<file path="src/rtl/vga_sync_gen.sv">
// rtl/vga_sync_gen.sv - 640x480@60 VGA raster timing: pixel divider, x/y counters, sync strobes
module vga_sync_gen #(
  parameter int CLK_DIV  = 2,
  parameter int H_ACTIVE = 640,
  parameter int H_FP     = 16,
  parameter int H_SYNC   = 96,
  parameter int H_BP     = 48,
  parameter int V_ACTIVE = 480,
  parameter int V_FP     = 10,
  parameter int V_SYNC   = 2,
  parameter int V_BP     = 33
) (
  input  logic       clk,
  input  logic       rst,
  output logic       vga_clk,
  output logic [9:0] x,
  output logic [9:0] y,
  output logic       hsync,
  output logic       vsync,
  output logic       blank_b,
  output logic       sync_b,
  output logic       frame_start
);

  localparam int H_TOTAL = H_ACTIVE + H_FP + H_SYNC + H_BP;
  localparam int V_TOTAL = V_ACTIVE + V_FP + V_SYNC + V_BP;
  localparam int DW      = (CLK_DIV > 2) ? $clog2(CLK_DIV) : 1;

  localparam logic [DW-1:0] DIV_LAST = DW'(CLK_DIV - 1);
  localparam logic [DW-1:0] DIV_HALF = DW'(CLK_DIV / 2);

  localparam logic [9:0] H_LAST   = 10'(H_TOTAL - 1);
  localparam logic [9:0] V_LAST   = 10'(V_TOTAL - 1);
  localparam logic [9:0] H_VIS    = 10'(H_ACTIVE);
  localparam logic [9:0] V_VIS    = 10'(V_ACTIVE);
  localparam logic [9:0] HS_FIRST = 10'(H_ACTIVE + H_FP);
  localparam logic [9:0] HS_LAST  = 10'(H_ACTIVE + H_FP + H_SYNC - 1);
  localparam logic [9:0] VS_FIRST = 10'(V_ACTIVE + V_FP);
  localparam logic [9:0] VS_LAST  = 10'(V_ACTIVE + V_FP + V_SYNC - 1);

  logic [DW-1:0] div_cnt;
  logic [DW-1:0] div_nxt;
  logic          pix_en;
  logic          line_end;
  logic          frame_end;
  logic [9:0]    x_nxt;
  logic [9:0]    y_nxt;

  // Composite sync is unused by this display.
  assign sync_b = 1'b0;

  // Divider next state and the pixel enable on its last count.
  always_comb begin
    pix_en  = (div_cnt == DIV_LAST);
    div_nxt = pix_en ? '0 : div_cnt + DW'(1);
  end

  // Raster position after the coming pixel step; strobes are decoded from it
  // so they line up with x/y with no extra pipeline stage.
  always_comb begin
    line_end  = (x == H_LAST);
    frame_end = line_end && (y == V_LAST);
    x_nxt     = line_end ? 10'd0 : x + 10'd1;
    y_nxt     = y;
    if (line_end) begin
      y_nxt = (y == V_LAST) ? 10'd0 : y + 10'd1;
    end
  end

  // Pixel divider and vga_clk, whose rising edge lands mid-pixel.
  always_ff @(posedge clk or posedge rst) begin
    if (rst) begin
      div_cnt <= '0;
      vga_clk <= 1'b0;
    end else begin
      div_cnt <= div_nxt;
      vga_clk <= (div_nxt >= DIV_HALF);
    end
  end

  // Counters and strobes advance together once per pixel.
  always_ff @(posedge clk or posedge rst) begin
    if (rst) begin
      x       <= 10'd0;
      y       <= 10'd0;
      hsync   <= 1'b1;
      vsync   <= 1'b1;
      blank_b <= 1'b0;
    end else if (pix_en) begin
      x       <= x_nxt;
      y       <= y_nxt;
      hsync   <= !((x_nxt >= HS_FIRST) && (x_nxt <= HS_LAST));
      vsync   <= !((y_nxt >= VS_FIRST) && (y_nxt <= VS_LAST));
      blank_b <= (x_nxt < H_VIS) && (y_nxt < V_VIS);
    end
  end

  // Single-clk marker on the pixel step that wraps the raster to (0,0).
  always_ff @(posedge clk or posedge rst) begin
    if (rst) begin
      frame_start <= 1'b0;
    end else begin
      frame_start <= pix_en && frame_end;
    end
  end

endmodule

</file>
<file path="config.mk">
export PLATFORM = ihp-sg13g2
export DESIGN_NAME = vga_sync_gen
export DESIGN_NICKNAME = d
export VERILOG_FILES = /design/src/rtl/vga_sync_gen.sv
export SDC_FILE = /design/constraint.sdc
export NUM_CORES = 1
export LEC_CHECK = 0
export BUFFER_PORTS_ARGS = -buffer_cell sg13g2_buf_2
export CORE_MARGIN = 24
export CORE_UTILIZATION = 38
export DETAILED_ROUTE_END_ITERATION = 6
export PLACE_DENSITY = 0.65
export SYNTH_ARGS = -nofsm -noshare
export SYNTH_HDL_FRONTEND = slang
export SYNTH_SLANG_ARGS = --single-unit
</file>
<file path="constraint.sdc">
create_clock -name clk -period 2.15 [get_ports clk]
set_input_delay 0.3225 -clock clk [delete_from_list [all_inputs] [get_ports clk]]
set_output_delay 0.3225 -clock clk [all_outputs]
set_load 0.01 [all_outputs]
</file>
<file path="ihp-sg13g2_excerpts/config.mk">
# Some lines of ihp-sg13g2/config.mk
# The design's config.mk overrides what is set with ?=.
export DONT_USE_CELLS += \
sg13g2_lgcp_1 \
sg13g2_sighold \
sg13g2_slgcp_1 \
sg13g2_dfrbp_2
export IO_PLACER_V ?= Metal2
export IO_PLACER_H ?= Metal3
export MIN_ROUTING_LAYER    ?= Metal2
export MAX_ROUTING_LAYER    ?= Metal5
</file>
<file path="ihp-sg13g2_excerpts/tech.lef">
# Some lines of ihp-sg13g2/lef/sg13g2_tech.lef
LAYER Metal1
  TYPE ROUTING ;
  DIRECTION HORIZONTAL ;
  PITCH 0.42 ;
  WIDTH 0.16 ;
END Metal1
LAYER Metal2
  TYPE ROUTING ;
  DIRECTION VERTICAL ;
  PITCH 0.48 ;
  WIDTH 0.20 ;
END Metal2
LAYER Metal3
  TYPE ROUTING ;
  DIRECTION HORIZONTAL ;
  PITCH 0.42 ;
  WIDTH 0.20 ;
END Metal3
LAYER Metal4
  TYPE ROUTING ;
  DIRECTION VERTICAL ;
  PITCH 0.48 ;
  WIDTH 0.20 ;
END Metal4
LAYER Metal5
  TYPE ROUTING ;
  DIRECTION HORIZONTAL ;
  PITCH 0.42 ;
  WIDTH 0.20 ;
END Metal5
# Some lines of ihp-sg13g2/lef/sg13g2_stdcell.lef
SITE CoreSite
  CLASS CORE ;
  SIZE 0.48 BY 3.78 ;
END CoreSite
</file>
<file path="ihp-sg13g2_excerpts/setRC.tcl">
# Some lines of ihp-sg13g2/setRC.tcl
# Resistance in kohm and capacitance in pF, per um of wire. Final timing uses extracted values instead.
set_layer_rc -layer Metal2 -resistance 2.53519E-03 -capacitance 1.69121E-04
set_layer_rc -layer Metal3 -resistance 1.54329E-03 -capacitance 1.82832E-04
set_layer_rc -layer Metal4 -resistance 6.31424E-04 -capacitance 1.66454E-04
set_layer_rc -layer Metal5 -resistance 6.84051E-04 -capacitance 8.57431E-05
set_wire_rc -signal -resistance 2.07259E-03 -capacitance 1.73072E-04
set_wire_rc -clock -resistance 2.48603E-03 -capacitance 1.44812E-04
</file>
<file path="ihp-sg13g2_excerpts/cells.lib">
/* Excerpt of the cell library that the flow read, with its values unchanged. It holds, for a
   selection of cell families, the type with the most total area after synthesis of the first run.
   Some cells of the worst setup path after layout of the first run are included. Some of that
   path's arcs have their delay table, with only the index points near the path's slews and loads.
   Of an arc's conditions, only those that set its delay on the path are kept. Further tables are
   examples, with their first few index points only. Everything else is left out. */
/* ihp-sg13g2/lib/sg13g2_stdcell_typ_1p20V_25C.lib */
library (sg13g2_stdcell_typ_1p20V_25C) {
  delay_model : table_lookup;
  capacitive_load_unit (1,pf);
  leakage_power_unit : "1pW";
  time_unit : "1ns";
  voltage_unit : "1V";
  input_threshold_pct_fall : 50;
  input_threshold_pct_rise : 50;
  nom_temperature : 25;
  nom_voltage : 1.2;
  output_threshold_pct_fall : 50;
  output_threshold_pct_rise : 50;
  slew_lower_threshold_pct_fall : 20;
  slew_lower_threshold_pct_rise : 20;
  slew_upper_threshold_pct_fall : 80;
  slew_upper_threshold_pct_rise : 80;
  operating_conditions (sg13g2_stdcell_typ_1p20V_25C) {
    process : 1;
    temperature : 25;
    voltage : 1.2;
  }
  lu_table_template (TIMING_DELAY_7x7ds1) {
    variable_1 : input_net_transition;
    variable_2 : total_output_net_capacitance;
  }
  power_lut_template (passive_POWER_7x1ds1) {
    variable_1 : input_transition_time;
  }
  cell (sg13g2_and4_2) {
    area : 16.3296;
    pin (X) {
      direction : "output";
      function : "(A*B*C*D)";
      timing () {
        related_pin : "B";
        timing_sense : positive_unate;
        timing_type : combinational;
        cell_rise (TIMING_DELAY_7x7ds1) {
          index_1 ("0.0966, 0.174");
          index_2 ("0.001, 0.0468");
          values ( \
            "0.186775, 0.286222", \
            "0.213057, 0.31363" \
          );
        }
      }
    }
    pin (A) {
      direction : "input";
      capacitance : 0.00237367;
    }
    pin (B) {
      direction : "input";
      capacitance : 0.00249258;
    }
    pin (C) {
      direction : "input";
      capacitance : 0.00249039;
    }
    pin (D) {
      direction : "input";
      capacitance : 0.0024971;
    }
  }
  cell (sg13g2_dfrbpq_1) {
    area : 48.9888;
    cell_leakage_power : 510.516;
    pin (Q) {
      direction : "output";
      function : "IQ";
      timing () {
        related_pin : "CLK";
        timing_sense : non_unate;
        timing_type : rising_edge;
        cell_rise (TIMING_DELAY_7x7ds1) {
          index_1 ("0.0186, 0.0966");
          index_2 ("0.0234, 0.039");
          values ( \
            "0.221556, 0.264872", \
            "0.259702, 0.303134" \
          );
        }
      }
    }
    pin (CLK) {
      direction : "input";
      capacitance : 0.00276968;
      internal_power () {
        rise_power (passive_POWER_7x1ds1) {
          index_1 ("0.0186, 0.0966");
          values ( \
            "0.0110468, 0.0106605" \
          );
        }
      }
    }
    pin (D) {
      direction : "input";
      capacitance : 0.00141962;
    }
    pin (RESET_B) {
      direction : "input";
      capacitance : 0.00508666;
    }
    ff (IQ,IQN) {
      clear : "RESET_B'";
      clocked_on : "CLK";
      next_state : "D";
    }
  }
  cell (sg13g2_nand4_1) {
    area : 10.8864;
    pin (Y) {
      direction : "output";
      function : "!(A*B*C*D)";
      timing () {
        related_pin : "B";
        timing_sense : negative_unate;
        timing_type : combinational;
        cell_fall (TIMING_DELAY_7x7ds1) {
          index_1 ("0.0186, 0.0966");
          index_2 ("0.001, 0.0234");
          values ( \
            "0.0712232, 0.249198", \
            "0.0971045, 0.281225" \
          );
        }
      }
      timing () {
        related_pin : "C";
        timing_sense : negative_unate;
        timing_type : combinational;
        cell_fall (TIMING_DELAY_7x7ds1) {
          index_1 ("0.0186, 0.0966, 0.174");
          index_2 ("0.001, 0.0234");
          values ( \
            "0.0791897, 0.257114", \
            "0.10484, 0.287102", \
            "0.122763, 0.31317" \
          );
        }
      }
    }
    pin (A) {
      direction : "input";
      capacitance : 0.00287103;
    }
    pin (B) {
      direction : "input";
      capacitance : 0.00301034;
    }
    pin (C) {
      direction : "input";
      capacitance : 0.00302907;
    }
    pin (D) {
      direction : "input";
      capacitance : 0.00299934;
    }
  }
  cell (sg13g2_nor2_1) {
    area : 7.2576;
    pin (Y) {
      direction : "output";
      function : "!(A+B)";
      timing () {
        related_pin : "A";
        timing_sense : negative_unate;
        timing_type : combinational;
        cell_rise (TIMING_DELAY_7x7ds1) {
          index_1 ("0.174, 0.3294");
          index_2 ("0.001, 0.0234");
          values ( \
            "0.078468, 0.231196", \
            "0.0942048, 0.278964" \
          );
        }
      }
    }
    pin (A) {
      direction : "input";
      capacitance : 0.00304068;
    }
    pin (B) {
      direction : "input";
      capacitance : 0.00291906;
    }
  }
  cell (sg13g2_o21ai_1) {
    area : 9.072;
    cell_leakage_power : 126.64;
    pin (Y) {
      direction : "output";
      function : "!((A1+A2)*B1)";
    }
    pin (A1) {
      direction : "input";
      capacitance : 0.00337155;
    }
    pin (A2) {
      direction : "input";
      capacitance : 0.0033406;
    }
    pin (B1) {
      direction : "input";
      capacitance : 0.00320963;
    }
  }
  cell (sg13g2_xnor2_1) {
    area : 14.5152;
    cell_leakage_power : 194.767;
    pin (Y) {
      direction : "output";
      function : "!(A^B)";
      timing () {
        related_pin : "B";
        timing_sense : positive_unate;
        timing_type : combinational;
        when : "A";
        cell_fall (TIMING_DELAY_7x7ds1) {
          index_1 ("0.0966, 0.174");
          index_2 ("0.001, 0.0234");
          values ( \
            "0.103958, 0.197621", \
            "0.124748, 0.219568" \
          );
        }
      }
    }
    pin (A) {
      direction : "input";
      capacitance : 0.00562179;
    }
    pin (B) {
      direction : "input";
      capacitance : 0.00508831;
    }
  }
}
</file>
# After elaboration in Yosys (flattened, before gate mapping)
# Cells that the tools add are included.
[word_totals]
register_bits = 26
inputBits = 2
output_inout_bits = 26
wordCells = 31
[classes]
add_sub_neg = 3
n_lt_le_gt_ge = 7
n_eq_ne = 2
mux = 4
reduce_logical = 7
[ops]
columns = ["op", "count"]
rows = [
  ["10-bit two-way mux", 3],
  ["10-bit by 1-bit adder with 10-bit output, second input constant", 2],
  ["10-bit equality test, second input constant", 2],
  ["10-bit >= comparator, second input constant", 1],
  ["10-bit by 9-bit >= comparator with 1-bit output, second input constant", 1],
  ["10-bit <= comparator, second input constant", 1],
  ["10-bit by 9-bit <= comparator with 1-bit output, second input constant", 1],
  ["10-bit less-than comparator, second input constant", 1],
  ["10-bit by 9-bit less-than comparator with 1-bit output, second input constant", 1],
  ["1-bit logical AND", 5],
  ["1-bit logical NOT", 2],
  ["1-bit adder, second input constant", 1],
  ["1-bit >= comparator, second input constant", 1],
  ["1-bit two-way mux", 1],
]

# Depth between registers and ports, before layout
# Gate-level depths: netlist of the first run.
[logic_depth]
word_depth = 6
mapped_depth = 6
ltp_nobuf = 5

# Least setup slack after synthesis of the first run
# OpenSTA, ideal clock, no wires.
[synth_timing]
kind = "register -> register"
start = "reg x[1]"
end = "reg y[7]"
setup_time_ns = 0.124
arrival_time_ns = 1.013
t_required_ns = 2.026
slack_ns = 1.013
path_stages_with_launch = 6
path_buffers = 0
period_less_slack_ns = 1.137
path_cell_list = "dfrbpq_1 and4_2 nand4_1 nor2_1 nand4_1 xnor2_1"
[synth_via]
elab_chain_cells = 2
[synth_lines]
columns = ["element", "line_no", "source"]
rows = [
  ["from (decl)", "16", "output logic [9:0] x,"],
  ["from (signal assigned)", "90", "x <= x_nxt;"],
  ["10-bit equality test", "61", "line_end = (x == H_LAST);"],
  ["10-bit two-way mux", "65", "if (line_end) begin"],
  ["to (signal assigned)", "91", "y <= y_nxt;"],
  ["to (decl)", "17", "output logic [9:0] y,"],
]
# No other way between the ends.
# A chain may end at the register's enable or synchronous reset.

# Worst setup path after layout of the first run
[layout_timing]
start = "reg x[1]"
end = "reg y[8]"
# Same word-level chain as after synthesis.

# Use of the excerpt's cells after synthesis of the first run
[synth_cell_usage]
columns = ["cell", "count", "area_um2"]
rows = [
  ["dfrbpq_1", 25, 1224.7],
  ["xnor2_1", 11, 159.7],
  ["o21ai_1", 11, 99.8],
  ["nand4_1", 6, 65.3],
  ["nor2_1", 5, 36.3],
  ["and4_2", 1, 16.3],
  ["types not in the excerpt (24)", 83, 811.0],
  ["total", 142, 2413.1],
]

# Slew, load and delay along the final worst setup path of the first run
# Loads are pin plus wire capacitance. Wire resistance can move a delay away from a plain table lookup.
[layout_path_start]
kind = "register -> register"
launch_clock_arrival_ns = 0.1953
[layout_arcs]
columns = ["cell", "arc", "edge_in_out", "wire_delay_in_ns", "in_slew_ns", "fanout", "load_pF", "cell_delay_ns", "t_out_ns"]
rows = [
  ["dfrbpq_1", "CLK to Q", "rise to rise", 0.0000, 0.0489, 7, 0.0317, 0.2592, 0.4545],
  ["and4_2", "B to X", "rise to rise", 0.0002, 0.1338, 4, 0.0168, 0.2338, 0.6885],
  ["nand4_1", "B to Y", "rise to fall", 0.0002, 0.0680, 3, 0.0132, 0.1862, 0.8749],
  ["nor2_1", "A to Y", "fall to rise", 0.0002, 0.1808, 4, 0.0168, 0.1875, 1.0626],
  ["nand4_1", "C to Y", "rise to fall", 0.0001, 0.1655, 1, 0.0071, 0.1722, 1.2349],
  ["xnor2_1", "B to Y", "fall to fall", 0.0001, 0.1295, 1, 0.0021, 0.1174, 1.3523],
]
[layout_path_end]
arrival_time_ns = 1.3524
t_required_ns = 2.2291
slack_ns = 0.8768

==> metrics.txt, run 1 <==
# TYPE chip_impl_metric gauge
chip_impl_metric{name="initial_core_util",unit="%"} 40.1
chip_impl_metric{name="globalRouteOverflowTotal",unit=""} 0
chip_impl_info{name="timing.rr.start",value="x[1]"} 1
chip_impl_metric{name="pwr_density_cell",unit="mW/mm²"} 293
chip_impl_metric{name="mappedNetlistNets",unit=""} 144
chip_impl_metric{name="drv_slew",unit=""} 0
chip_impl_metric{name="grt_antenna_before_repair",unit=""} 0
chip_impl_metric{name="worst_setup_hold_path_clk_slew",unit="ns"} 0.05
chip_impl_metric{name="synth.yosys.warnings",unit=""} 1
chip_impl_info{name="critical_path.slowest_cell",value="sg13g2_dfrbpq_1"} 1
chip_impl_metric{name="grtUsageTotal",unit="%"} 4.21
chip_impl_metric{name="grt_max_degree",unit=""} 9
chip_impl_metric{name="metal3_wirelength",unit="µm"} 2250
chip_impl_metric{name="die_height",unit="µm"} 128
chip_impl_metric{name="setup_total_negative_slack",unit="ns"} 0
chip_impl_metric{name="finalWirelength",unit="µm"} 4770
chip_impl_metric{name="syn-instance-count",unit=""} 142
chip_impl_metric{name="route.detailed.wl_per_inst",unit="µm"} 26.4
chip_impl_metric{name="antennaDiodeCount",unit=""} 0
chip_impl_metric{name="worst_path_largest_cell_delay",unit="ns"} 0.26
chip_impl_info{name="leading_area_contributor_after_synthesis",value="sg13g2_dfrbpq_1"} 1
chip_impl_info{name="worst_setup_path_end_kind",value="flip-flop"} 1
chip_impl_metric{name="quantity_of_hold_fixing_buffers_added_after_cts",unit=""} 0
chip_impl_metric{name="register_area",unit="mm²"} 0.00122
chip_impl_metric{name="clock.fmax",unit="GHz"} 0.785
chip_impl_metric{name="first_iter_violations",unit=""} 58
chip_impl_metric{name="setup-violations-final",unit=""} 0
chip_impl_metric{name="finalWorstPathRequiredPeriod",unit="ns"} 1.27
chip_impl_metric{name="synth_top_area_share",unit="%"} 50.8
chip_impl_metric{name="post_synth.cell_area_avg",unit="µm²"} 17.0
chip_impl_metric{name="arrival_worst_endpoint",unit="ns"} 1.35
chip_impl_metric{name="placed_cells_incl_taps",unit=""} 173
chip_impl_metric{name="cts.repair.resized",unit=""} 0
chip_impl_info{name="crit_path_cell_trace",value="and4_2, nand4_1, nor2_1, nand4_1, xnor2_1"} 1
chip_impl_info{name="timing_worst_setup_path_type",value="reg -> reg"} 1
chip_impl_metric{name="cts-root-to-sink-buffers",unit=""} 2
chip_impl_metric{name="antenna_violating_nets_post_route",unit=""} 0
chip_impl_metric{name="ys_seq_elements",unit=""} 25
chip_impl_metric{name="firstDrtPassIters",unit=""} 4
chip_impl_metric{name="wl_metal4",unit="µm"} 103
chip_impl_metric{name="post_drt_via_cell_ratio",unit=""} 6.28
chip_impl_metric{name="total_of_max_cap_violations",unit=""} 0
chip_impl_metric{name="tritoncts_num_sinks",unit=""} 25
chip_impl_metric{name="port-buffer-count",unit=""} 26
chip_impl_metric{name="multiInputGateArea",unit="mm²"} 0.00110
chip_impl_metric{name="max_slew.worst_pin.slew",unit="ns"} 0.244
chip_impl_metric{name="mappedNetlistArea",unit="mm²"} 0.00241
chip_impl_metric{name="n_tap_cell",unit=""} 0
chip_impl_info{name="worstSetupStartpointType",value="flip-flop"} 1
chip_impl_metric{name="vias",unit=""} 1137
chip_impl_metric{name="post_synth_num_cell_types",unit=""} 30
chip_impl_info{name="min_from",value="vsync"} 1
chip_impl_metric{name="fill_cells",unit=""} 380
chip_impl_info{name="cts_tree",value="built"} 1
chip_impl_metric{name="finClkSkew",unit="ns"} 0.00575
chip_impl_info{name="run_status",value="finished clean"} 1
chip_impl_info{name="synth_ff_type",value="sg13g2_dfrbpq_1"} 1
chip_impl_info{name="critical_path.top_delay_family",value="simple AND/OR/NAND/NOR gates"} 1
chip_impl_metric{name="slew_headroom",unit="%"} 90.3
chip_impl_metric{name="fp-row-count",unit=""} 20
chip_impl_metric{name="number_of_cts_inserted_buffers",unit=""} 5
chip_impl_metric{name="maximum_vdd_ir_drop",unit="mV"} 3.47
chip_impl_metric{name="post_route_cells_drive_above_1_share",unit="%"} 19.3
chip_impl_metric{name="design.die.area",unit="mm²"} 0.0163
chip_impl_metric{name="worst_ep_required_time",unit="ns"} 2.23
chip_impl_info{name="timing.hold.worst.class",value="reg -> reg"} 1
chip_impl_metric{name="cp_num_buf_inv",unit=""} 0
chip_impl_metric{name="layout-area-overhead-vs-synth",unit="%"} 14.9
chip_impl_metric{name="drv_fanout",unit=""} 0
chip_impl_metric{name="share_of_the_yosys_chip_area_belonging_to_registers",unit="%"} 50.8
chip_impl_metric{name="critical_path.max_fanout",unit=""} 7
chip_impl_metric{name="post_cts.repair.setup_buffers",unit=""} 0
chip_impl_info{name="clk_root_buffer_cell",value="sg13g2_buf_4"} 1
chip_impl_metric{name="route.detailed.drc",unit=""} 0
chip_impl_metric{name="detail_route.wirelength.metal2",unit="µm"} 2420
chip_impl_metric{name="clk_latency",unit="ns"} 0.20
chip_impl_info{name="unrepaired_setup_endpoints_after_global_routing",value="no"} 1
chip_impl_metric{name="dp_hpwl",unit="µm"} 3690
chip_impl_metric{name="top_level_ports",unit=""} 28
chip_impl_metric{name="global_route_wire_length_before_repair",unit="µm"} 7530
chip_impl_metric{name="globalplace.congestion",unit=""} 0.494
chip_impl_metric{name="core_area",unit="mm²"} 0.00602
chip_impl_info{name="startpoint",value="x[1]"} 1
chip_impl_metric{name="final-hold-violation-count",unit=""} 0
chip_impl_metric{name="number_of_global_route_vias_before_repair",unit=""} 1189
chip_impl_metric{name="dieWidth",unit="µm"} 128
chip_impl_metric{name="timing.final.crit_share",unit="%"} 59.2
chip_impl_metric{name="stdcell_count",unit=""} 181
chip_impl_info{name="synth_top_cells_by_area",value="sg13g2_dfrbpq_1 51%, sg13g2_xnor2_1 6.6%, sg13g2_o21ai_1 4.1%"} 1
chip_impl_metric{name="fin_nets",unit=""} 182
chip_impl_metric{name="leak_pwr",unit="nW"} 212
chip_impl_metric{name="ctsHtreeMaxLevel",unit=""} 2
chip_impl_info{name="critical-path-top-cell-by-count",value="sg13g2_nand4_1"} 1
==> worst register-to-register path, stage by stage, from the launching register on <==
cell	delay, ns
sg13g2_dfrbpq_1	0.26
sg13g2_and4_2	0.23
sg13g2_nand4_1	0.19
sg13g2_nor2_1	0.19
sg13g2_nand4_1	0.17
sg13g2_xnor2_1	0.12
==> state kept, by name (all words and copies together) (netlist names) <==
| register | cells |
|---|---|
| x | 10 |
| div_cnt | 1 |
| frame_start | 1 |
| vsync | 1 |
| hsync | 1 |
| y | 10 |
| blank_b | 1 |
==> synth_stat cells, drive strengths merged, types with 4 or more instances <==
master and number:
nand4 6, nor3 4, nor2 6, and2 8, a21o 5, dfrbpq 25
a21oi 4, nor4 5, nand3 7, nand2 13, inv 10, xnor2 11
o21ai 11, and4 6
==> worst paths after layout <==
check	to	slack (ns)	depth (start not counted)
max	y[8]	0.88	5
min	vsync	0.29	2
max reg2reg	y[8]	0.88	5
min reg2reg	vsync	0.29	2
max in group asynchronous	hsync	1.20	4
min in group asynchronous	y[3]	0.38	2
==> where the power goes <==
group          switching [mW]  internal (mW)
Sequential                  0          0.617
Clock                  0.0986         0.0901
Combinational         0.00676        0.00136
Total                   0.105          0.708
==> kinds of logic (layout without fill, tap and decap cells) <==
logic type	Yosys count	count (layout)	synth area share (%)
simple gates	65	65	26.6
other cells	1	1	0.301
flops	25	25	50.8
xor+xnor	14	14	8.42
mux	1	1	0.752
compound gates	23	23	9.92
buf+inv	13	52	3.23
==> placed cells by master (no fill, tap or decap), types with 2 or more instances in the layout <==
cell type / instances
sg13g2_a21o_1: 5
sg13g2_a21oi_1: 4
sg13g2_a221oi_1: 2
sg13g2_and2_1: 8
sg13g2_and3_1: 2
sg13g2_and4_1: 5
sg13g2_buf_1: 8
sg13g2_buf_2: 26
sg13g2_buf_4: 5
sg13g2_dfrbpq_1: 25
sg13g2_inv_1: 13
sg13g2_nand2_1: 13
sg13g2_nand3_1: 7
sg13g2_nand4_1: 6
sg13g2_nor2_1: 5
sg13g2_nor2b_1: 2
sg13g2_nor3_1: 3
sg13g2_nor4_1: 5
sg13g2_o21ai_1: 11
sg13g2_or2_1: 2
sg13g2_or4_1: 2
sg13g2_xnor2_1: 11
sg13g2_xor2_1: 3
==> metrics by stage <==
| step | hold slack [ns] | cell area, µm² | utilization, % | setup WS, ns | power [mW] |
|---|---|---|---|---|---|
| floorplan | 0.268 | 2410 | - | 1.01 | 0.630 |
| global placement | 0.278 | 2680 | 44.5 | 0.912 | 0.633 |
| detailed placement | 0.283 | 2680 | 44.5 | 0.893 | 0.633 |
| CTS | 0.298 | 2770 | 46.0 | 0.881 | 0.822 |
| global route | 0.318 | 2770 | 46.0 | 0.738 | 0.840 |
| finish | 0.291 | 2770 | 46.0 | 0.877 | 0.814 |
==> area by class of cell <==
class,count,share of cell area (%)
flip-flops and latches,25,44.2
tie cells,1,0.262
multi-input cells,103,39.8
clock buffers,5,2.62
clock inverters,3,0.589
inverters,10,1.96
repair buffers,34,10.6
==> layer usage <==
layer,up-vias,part of all wire [%],GRT usage [%]
Metal1,596,-,-
Metal2,522,51,10.3
Metal3,19,47,6.94
Metal4,0,2.2,0
Metal5,-,0,0
No activity file was read; power rests on OpenSTA's default activity.
==> run 2: changes to the inputs <==
--- a/config.mk
+++ b/config.mk
@@ -9,7 +9,7 @@
 export CORE_MARGIN = 24
 export CORE_UTILIZATION = 38
 export DETAILED_ROUTE_END_ITERATION = 6
-export PLACE_DENSITY = 0.65
+export PLACE_DENSITY = 0.67
 export SYNTH_ARGS = -nofsm -noshare
 export SYNTH_HDL_FRONTEND = slang
 export SYNTH_SLANG_ARGS = --single-unit
==> constraint.sdc (replaced) <==
create_clock -name clk -period 1.1 [get_ports clk]
set_input_delay 0.165 -clock clk [delete_from_list [all_inputs] [get_ports clk]]
set_output_delay 0.165 -clock clk [all_outputs]
set_load 0.01 [all_outputs]
==> run 2 against run 1 <==
  * The run now ends with negative setup slack unresolved
  * Via count rose by 12%
  * Final cell count rose by 18%
  * Final area rose by 12%
  * Largest power group unchanged
==> metrics.txt, run 2 (synthesized netlist as in run 1, its figures left out) <==
# TYPE chip_impl_metric gauge
chip_impl_info{name="unrepaired_setup_endpoints_after_global_routing",value="yes"} 1
chip_impl_metric{name="final_util",unit="%"} 51.4
chip_impl_info{name="failed_checks",value="negative setup slack"} 1
chip_impl_metric{name="fin_nets",unit=""} 215
chip_impl_metric{name="grt_util_metal4",unit="%"} 0
chip_impl_metric{name="power.share.sequential",unit="%"} 74.7
chip_impl_info{name="grt_most_used_layer",value="Metal2"} 1
chip_impl_metric{name="total_of_max_cap_violations",unit=""} 0
chip_impl_metric{name="cellInternalPower",unit="mW"} 1.39
chip_impl_metric{name="number_of_cts_inserted_buffers",unit=""} 5
chip_impl_metric{name="fp-row-count",unit=""} 20
chip_impl_metric{name="global_route.usage.metal2",unit="%"} 11.5
chip_impl_metric{name="first_iter_violations",unit=""} 91
chip_impl_metric{name="grt_antenna_before_repair",unit=""} 0
chip_impl_metric{name="number_of_global_route_vias_before_repair",unit=""} 1307
chip_impl_metric{name="maximum_vdd_ir_drop",unit="mV"} 3.17
chip_impl_info{name="commonest_cells_after_routing_fill_and_taps_aside",value="33 x sg13g2_buf_2, 33 x sg13g2_buf_1, 19 x sg13g2_dfrbpq_1"} 1
chip_impl_info{name="run_status",value="finished with violations"} 1
chip_impl_metric{name="worst_ep_required_time",unit="ns"} 1.17
chip_impl_info{name="worst_setup_path_end_kind",value="flip-flop"} 1
chip_impl_metric{name="total_switching_power",unit="µW"} 227
chip_impl_metric{name="globalRoutemetal3Util",unit="%"} 6.52
chip_impl_metric{name="drv_slew",unit=""} 0
chip_impl_metric{name="globalRouteOverflowTotal",unit=""} 0
chip_impl_info{name="timing.hold.worst.class",value="reg -> reg"} 1
chip_impl_metric{name="quantity_of_hold_fixing_buffers_added_after_cts",unit=""} 0
chip_impl_metric{name="post_drt_via_cell_ratio",unit=""} 5.93
chip_impl_metric{name="dieWidth",unit="µm"} 128
chip_impl_metric{name="initial_core_util",unit="%"} 40.1
chip_impl_metric{name="setup-violations-final",unit=""} 1
chip_impl_info{name="largest_registers",value="x: 10 flops, y: 10 flops"} 1
chip_impl_metric{name="drv_fanout",unit=""} 0
chip_impl_metric{name="antennaDiodeCount",unit=""} 0
chip_impl_metric{name="leak_pwr",unit="nW"} 196
chip_impl_metric{name="port-buffer-count",unit=""} 26
chip_impl_metric{name="worst_setup_hold_path_clk_slew",unit="ns"} 0.05
chip_impl_metric{name="max_slew.worst_pin.slew",unit="ns"} 0.214
chip_impl_info{name="clk_root_buffer_cell",value="sg13g2_buf_4"} 1
chip_impl_metric{name="grtUsageTotal",unit="%"} 4.36
chip_impl_metric{name="postPlaceCellArea",unit="mm²"} 0.00290
chip_impl_metric{name="final-hold-violation-count",unit=""} 0
chip_impl_info{name="cts_tree",value="built"} 1
chip_impl_metric{name="power",unit="mW"} 1.61
chip_impl_metric{name="route.detailed.drc",unit=""} 0
chip_impl_metric{name="finalWorstPathRequiredPeriod",unit="ns"} 1.11
chip_impl_metric{name="route.detailed.wl_per_inst",unit="µm"} 23.9
chip_impl_metric{name="share_clk_of_total_power",unit="%"} 24.2
chip_impl_metric{name="ctsHtreeMaxLevel",unit=""} 2
chip_impl_metric{name="arrival_worst_endpoint",unit="ns"} 1.18
chip_impl_metric{name="core_area",unit="mm²"} 0.00602
chip_impl_metric{name="pwr_density_cell",unit="mW/mm²"} 520
chip_impl_metric{name="cts-root-to-sink-buffers",unit=""} 2
chip_impl_metric{name="globalplace.congestion",unit=""} 0.462
chip_impl_metric{name="vias",unit=""} 1269
chip_impl_metric{name="setup_ws",unit="ns"} -0.00547
chip_impl_metric{name="clock.fmax",unit="GHz"} 0.905
chip_impl_metric{name="setup_total_negative_slack",unit="ns"} -0.00547
chip_impl_metric{name="clk_latency",unit="ns"} 0.19
chip_impl_metric{name="design.die.area",unit="mm²"} 0.0163
chip_impl_metric{name="dp_hpwl",unit="µm"} 3970
chip_impl_info{name="timing_worst_setup_path_type",value="reg -> reg"} 1
chip_impl_info{name="worstSetupStartpointType",value="flip-flop"} 1
chip_impl_metric{name="post_route_cells_drive_above_1_share",unit="%"} 26.6
chip_impl_metric{name="die_height",unit="µm"} 128
chip_impl_metric{name="finClkSkew",unit="ns"} 0.00236
chip_impl_metric{name="combinationalPowerShare",unit="%"} 1.0
chip_impl_metric{name="slew_headroom",unit="%"} 91.5
chip_impl_metric{name="tritoncts_num_sinks",unit=""} 25
chip_impl_metric{name="final_design_area_excluding_fillers",unit="mm²"} 0.00310
chip_impl_metric{name="timing.final.crit_share",unit="%"} 100
chip_impl_metric{name="critical_path.max_fanout",unit=""} 4
chip_impl_metric{name="antenna_violating_nets_post_route",unit=""} 0
chip_impl_metric{name="firstDrtPassIters",unit=""} 4
chip_impl_metric{name="layout-area-overhead-vs-synth",unit="%"} 28.4
chip_impl_metric{name="n_tap_cell",unit=""} 0
chip_impl_metric{name="whs",unit="ns"} 0.307
chip_impl_metric{name="top_level_ports",unit=""} 28
chip_impl_metric{name="fill_cells",unit=""} 360
chip_impl_metric{name="grt_max_degree",unit=""} 9
chip_impl_metric{name="finalWirelength",unit="µm"} 5110
chip_impl_metric{name="global_route_wire_length_before_repair",unit="µm"} 8020
chip_impl_metric{name="switching_share",unit="%"} 14.1
==> run 2: through the flow <==
| stage | instances | setup WS [ns] |
|---|---|---|
| floorplan | 142 | -0.00371 |
| detailed placement | 197 | -0.0395 |
| global route | 214 | -0.0875 |
| finish | 214 | -0.00547 |
| global placement | 197 | 0.000949 |
| CTS | 207 | 0.00397 |
==> run 2: worst paths after layout <==
path | from | to | slack [ns] | cells past startpoint
worst max-delay path | x[2] | blank_b | -0.005 | 5
worst min-delay path | vsync | vsync | 0.31 | 2
worst max register to register | x[2] | blank_b | -0.005 | 5
worst min register to register | vsync | vsync | 0.31 | 2
max in group asynchronous | rst | hsync | 0.50 | 3
min in group asynchronous | rst | y[7] | 0.35 | 2
==> run 2: layer usage <==
| metal | wire [µm] | vias to the layer above | part of all wire, % |
|---|---|---|---|
| Metal1 | - | 665 | - |
| Metal2 | 3010 | 588 | 59 |
| Metal3 | 2030 | 16 | 40 |
| Metal4 | 60 | 0 | 1.2 |
| Metal5 | 0 | - | 0 |
==> run 2: cell type report <==
class	instances	area, µm²	area share, %
clock buffers	5	72.6	2.34
clock inverters	3	16.3	0.527
inverters	10	54.4	1.76
multi-input cells	103	1150	37.1
flip-flops and latches	25	1240	39.9
tie cells	1	7.26	0.234
repair buffers	67	562	18.1
==> run 2: power groups by stage <==
stage | combinational [mW] | clock [mW] | sequential [mW]
floorplan | 0.00987 | 0 | 1.22
global placement | 0.0164 | 0 | 1.22
detailed placement | 0.0174 | 0 | 1.22
CTS | 0.0175 | 0.392 | 1.20
global route | 0.0189 | 0.424 | 1.20
finish | 0.0168 | 0.390 | 1.21
==> run 2: what timing repair did <==
action                                 in CTS  in global routing
pin swaps                                   9                 10
endpoints found under the hold margin       0                  0
setup endpoints to repair                   6                 13
setup buffers                               2                  7
resized for setup                           2                  8
==> run 2: critical path, cell delays in order (launching register included) <==
cell and delay [ns]:
sg13g2_dfrbpq_2 0.21, sg13g2_and4_2 0.20, sg13g2_and4_1 0.20, sg13g2_a21oi_2 0.08, sg13g2_or4_1 0.22, sg13g2_a22oi_1 0.08
==> run 3: changes to the inputs <==
--- a/config.mk
+++ b/config.mk
@@ -6,10 +6,12 @@
 export NUM_CORES = 1
 export LEC_CHECK = 0
 export BUFFER_PORTS_ARGS = -buffer_cell sg13g2_buf_2
+export CELL_PAD_IN_SITES_DETAIL_PLACEMENT = 1
+export CELL_PAD_IN_SITES_GLOBAL_PLACEMENT = 2
 export CORE_MARGIN = 24
-export CORE_UTILIZATION = 38
+export CORE_UTILIZATION = 33
 export DETAILED_ROUTE_END_ITERATION = 6
-export PLACE_DENSITY = 0.67
+export PLACE_DENSITY = 0.83
 export SYNTH_ARGS = -nofsm -noshare
 export SYNTH_HDL_FRONTEND = slang
 export SYNTH_SLANG_ARGS = --single-unit
==> run 3 against run 2 <==
  * The run now ends clean
  * Critical path depth up 1
  * First-iteration DRC count down 30%
  * Final cell count down 0.47%
  * Power down 0.33%
  * Largest power group unchanged
  * Non-clock buffer count down 1
  * Via count up 0.71%
  * Worst hold slack worse by 0.011 ns
  * Utilization down 6.1 points
  * Largest cell class unchanged
  * Clock skew up 0.00074 ns
  * Clock power down 2%
==> metrics.txt, run 3 (synthesized netlist as in run 1, its figures left out) <==
# TYPE chip_impl_metric gauge
chip_impl_info{name="run_status",value="finished clean"} 1
chip_impl_metric{name="power.share.sequential",unit="%"} 75.0
chip_impl_metric{name="setup-violations-final",unit=""} 0
chip_impl_metric{name="dpl_worst_slack",unit="ns"} -0.0243
chip_impl_metric{name="finalWorstPathRequiredPeriod",unit="ns"} 1.09
chip_impl_metric{name="whs",unit="ns"} 0.296
chip_impl_metric{name="clk_latency",unit="ns"} 0.20
chip_impl_info{name="rr_endpoint",value="y[9]"} 1
chip_impl_metric{name="worst_ep_required_time",unit="ns"} 1.18
chip_impl_info{name="most_common_cell_after_layout_fill_and_taps_aside",value="sg13g2_buf_2"} 1
chip_impl_metric{name="final_util",unit="%"} 45.3
chip_impl_metric{name="final-hold-violation-count",unit=""} 0
chip_impl_metric{name="layout-area-overhead-vs-synth",unit="%"} 27.4
chip_impl_metric{name="worst_setup_hold_path_clk_slew",unit="ns"} 0.05
chip_impl_metric{name="dieWidth",unit="µm"} 134
chip_impl_info{name="largest_registers",value="x: 10 flops, y: 10 flops"} 1
chip_impl_metric{name="leak_pwr",unit="nW"} 223
chip_impl_metric{name="grtUsageTotal",unit="%"} 4.57
chip_impl_metric{name="die_height",unit="µm"} 134
chip_impl_metric{name="share_clk_of_total_power",unit="%"} 23.9
chip_impl_metric{name="antenna_violating_nets_post_route",unit=""} 0
chip_impl_metric{name="switching_share",unit="%"} 13.8
chip_impl_metric{name="initial_core_util",unit="%"} 35.6
chip_impl_metric{name="fin_nets",unit=""} 214
chip_impl_info{name="worstSetupStartpointType",value="flip-flop"} 1
chip_impl_metric{name="globalRouteOverflowTotal",unit=""} 0
chip_impl_metric{name="slew_headroom",unit="%"} 92.0
chip_impl_metric{name="route.detailed.wl_per_inst",unit="µm"} 26.4
chip_impl_metric{name="max_slew.worst_pin.slew",unit="ns"} 0.199
chip_impl_metric{name="port-buffer-count",unit=""} 26
chip_impl_info{name="unrepaired_setup_endpoints_after_global_routing",value="yes"} 1
chip_impl_info{name="timing.rr.start",value="x[1]"} 1
chip_impl_metric{name="antennaDiodeCount",unit=""} 0
chip_impl_metric{name="globalplace.congestion",unit=""} 0.487
chip_impl_metric{name="ff2ff_path_depth",unit=""} 6
chip_impl_metric{name="vias",unit=""} 1278
chip_impl_metric{name="drv_fanout",unit=""} 0
chip_impl_info{name="timing_worst_setup_path_type",value="reg -> reg"} 1
chip_impl_metric{name="arrival_worst_endpoint",unit="ns"} 1.17
chip_impl_metric{name="setup_ws",unit="ns"} 0.0105
chip_impl_metric{name="post_route_cells_drive_above_1_share",unit="%"} 25.4
chip_impl_info{name="critical_path.endpoint",value="y[9]"} 1
chip_impl_metric{name="first_iter_violations",unit=""} 64
chip_impl_info{name="timing.hold.worst.class",value="reg -> reg"} 1
chip_impl_metric{name="stdcell_count",unit=""} 213
chip_impl_metric{name="combinationalPowerShare",unit="%"} 1.1
chip_impl_metric{name="timing.final.crit_share",unit="%"} 99.0
chip_impl_metric{name="grt_max_degree",unit=""} 9
chip_impl_metric{name="tritoncts_num_sinks",unit=""} 25
chip_impl_metric{name="top_level_ports",unit=""} 28
chip_impl_metric{name="dp_hpwl",unit="µm"} 4410
chip_impl_metric{name="global_route_wire_length_before_repair",unit="µm"} 9060
chip_impl_metric{name="finalWirelength",unit="µm"} 5610
chip_impl_metric{name="clock.fmax",unit="GHz"} 0.918
chip_impl_metric{name="pwr_density_cell",unit="mW/mm²"} 522
chip_impl_info{name="cts_tree",value="built"} 1
chip_impl_metric{name="firstDrtPassIters",unit=""} 4
chip_impl_info{name="worst_setup_path_end_kind",value="flip-flop"} 1
chip_impl_metric{name="core_area",unit="mm²"} 0.00678
chip_impl_metric{name="total_switching_power",unit="µW"} 221
chip_impl_metric{name="quantity_of_hold_fixing_buffers_added_after_cts",unit=""} 0
chip_impl_metric{name="finClkSkew",unit="ns"} 0.00310
chip_impl_metric{name="number_of_global_route_vias_before_repair",unit=""} 1367
chip_impl_metric{name="post_drt_via_cell_ratio",unit=""} 6.00
chip_impl_metric{name="placed_cells_incl_taps",unit=""} 198
chip_impl_metric{name="postPlaceCellArea",unit="mm²"} 0.00290
chip_impl_metric{name="critical_path.max_fanout",unit=""} 4
chip_impl_metric{name="fp-row-count",unit=""} 21
chip_impl_metric{name="ctsHtreeMaxLevel",unit=""} 2
chip_impl_metric{name="grt_antenna_before_repair",unit=""} 0
chip_impl_metric{name="cts-root-to-sink-buffers",unit=""} 2
chip_impl_metric{name="maximum_vdd_ir_drop",unit="mV"} 4.88
chip_impl_info{name="clk_root_buffer_cell",value="sg13g2_buf_4"} 1
chip_impl_metric{name="number_of_cts_inserted_buffers",unit=""} 5
chip_impl_metric{name="cellInternalPower",unit="mW"} 1.39
chip_impl_metric{name="final_design_area_excluding_fillers",unit="mm²"} 0.00308
chip_impl_metric{name="route.detailed.drc",unit=""} 0
chip_impl_info{name="commonest_cells_after_routing_fill_and_taps_aside",value="35 x sg13g2_buf_2, 29 x sg13g2_buf_1, 20 x sg13g2_dfrbpq_1"} 1
chip_impl_metric{name="total_of_max_cap_violations",unit=""} 0
chip_impl_info{name="startpoint",value="x[1]"} 1
chip_impl_metric{name="worst-r2r-setup-slack",unit="ns"} 0.01
chip_impl_metric{name="drv_slew",unit=""} 0
chip_impl_metric{name="n_tap_cell",unit=""} 0
chip_impl_metric{name="design.die.area",unit="mm²"} 0.0178
-- run 3: cell types whose count changed in the layout (fill, tap and decap cells not counted), sizes merged --
cell	change
buf	-1
-- run 3: stage by stage --
step                      total power [mW]  TNS [ns]
final                                 1.61         0
after global routing                  1.65    -0.439
after CTS                             1.62         0
after detailed placement              1.24   -0.0631
after global placement                1.24         0
after floorplan                       1.23  -0.00691
-- run 3: cell type report --
class                           count  area (µm²)
Sequential cell                    25        1230
Clock inverter                      3        16.3
Multi-Input combinational cell    103        1120
Timing Repair Buffer               66         566
Fill cell                         491        3710
Inverter                           10        54.4
Tie cell                            1        7.26
Clock buffer                        5        72.6
-- run 3: timing repair --
| action | CTS | global route |
|---|---|---|
| resized for setup | 1 | 7 |
| setup endpoints to repair | 6 | 14 |
| setup buffers | 3 | 4 |
| pin swaps | 4 | 19 |
-- run 3: worst min-delay path by stage --
stage,start,end,slack (ns),cells past startpoint
after CTS,blank_b,blank_b,0.30,2
after global placement,vsync,vsync,0.29,2
after floorplan,vsync,vsync,0.27,2
after detailed placement,blank_b,blank_b,0.29,2
after global routing,vsync,vsync,0.33,2
final,vsync,vsync,0.30,2
-- run 3: critical path: stages, from the launching register on --
cell,delay [ns]
sg13g2_dfrbpq_2,0.21
sg13g2_and4_2,0.19
sg13g2_nand4_1,0.10
sg13g2_buf_2,0.12
sg13g2_nor3_2,0.08
sg13g2_xor2_1,0.14
sg13g2_a21o_1,0.13
-- run 3: power by group through the flow --
stage | Clock (mW) | Combinational [mW] | Sequential (mW)
6_report | 0.384 | 0.0171 | 1.21
5_1_grt | 0.432 | 0.0190 | 1.20
4_1_cts | 0.398 | 0.0170 | 1.20
3_5_place_dp | 0 | 0.0168 | 1.22
3_3_place_gp | 0 | 0.0162 | 1.22
2_1_floorplan | 0 | 0.00987 | 1.22
-- run 3: per-layer routing --
metal	wire length, µm	track usage (%)	vias up
Metal1	-	-	664
Metal2	3240	12.1	602
Metal3	2330	6.78	12
Metal4	41	0	0
Metal5	0	0	-
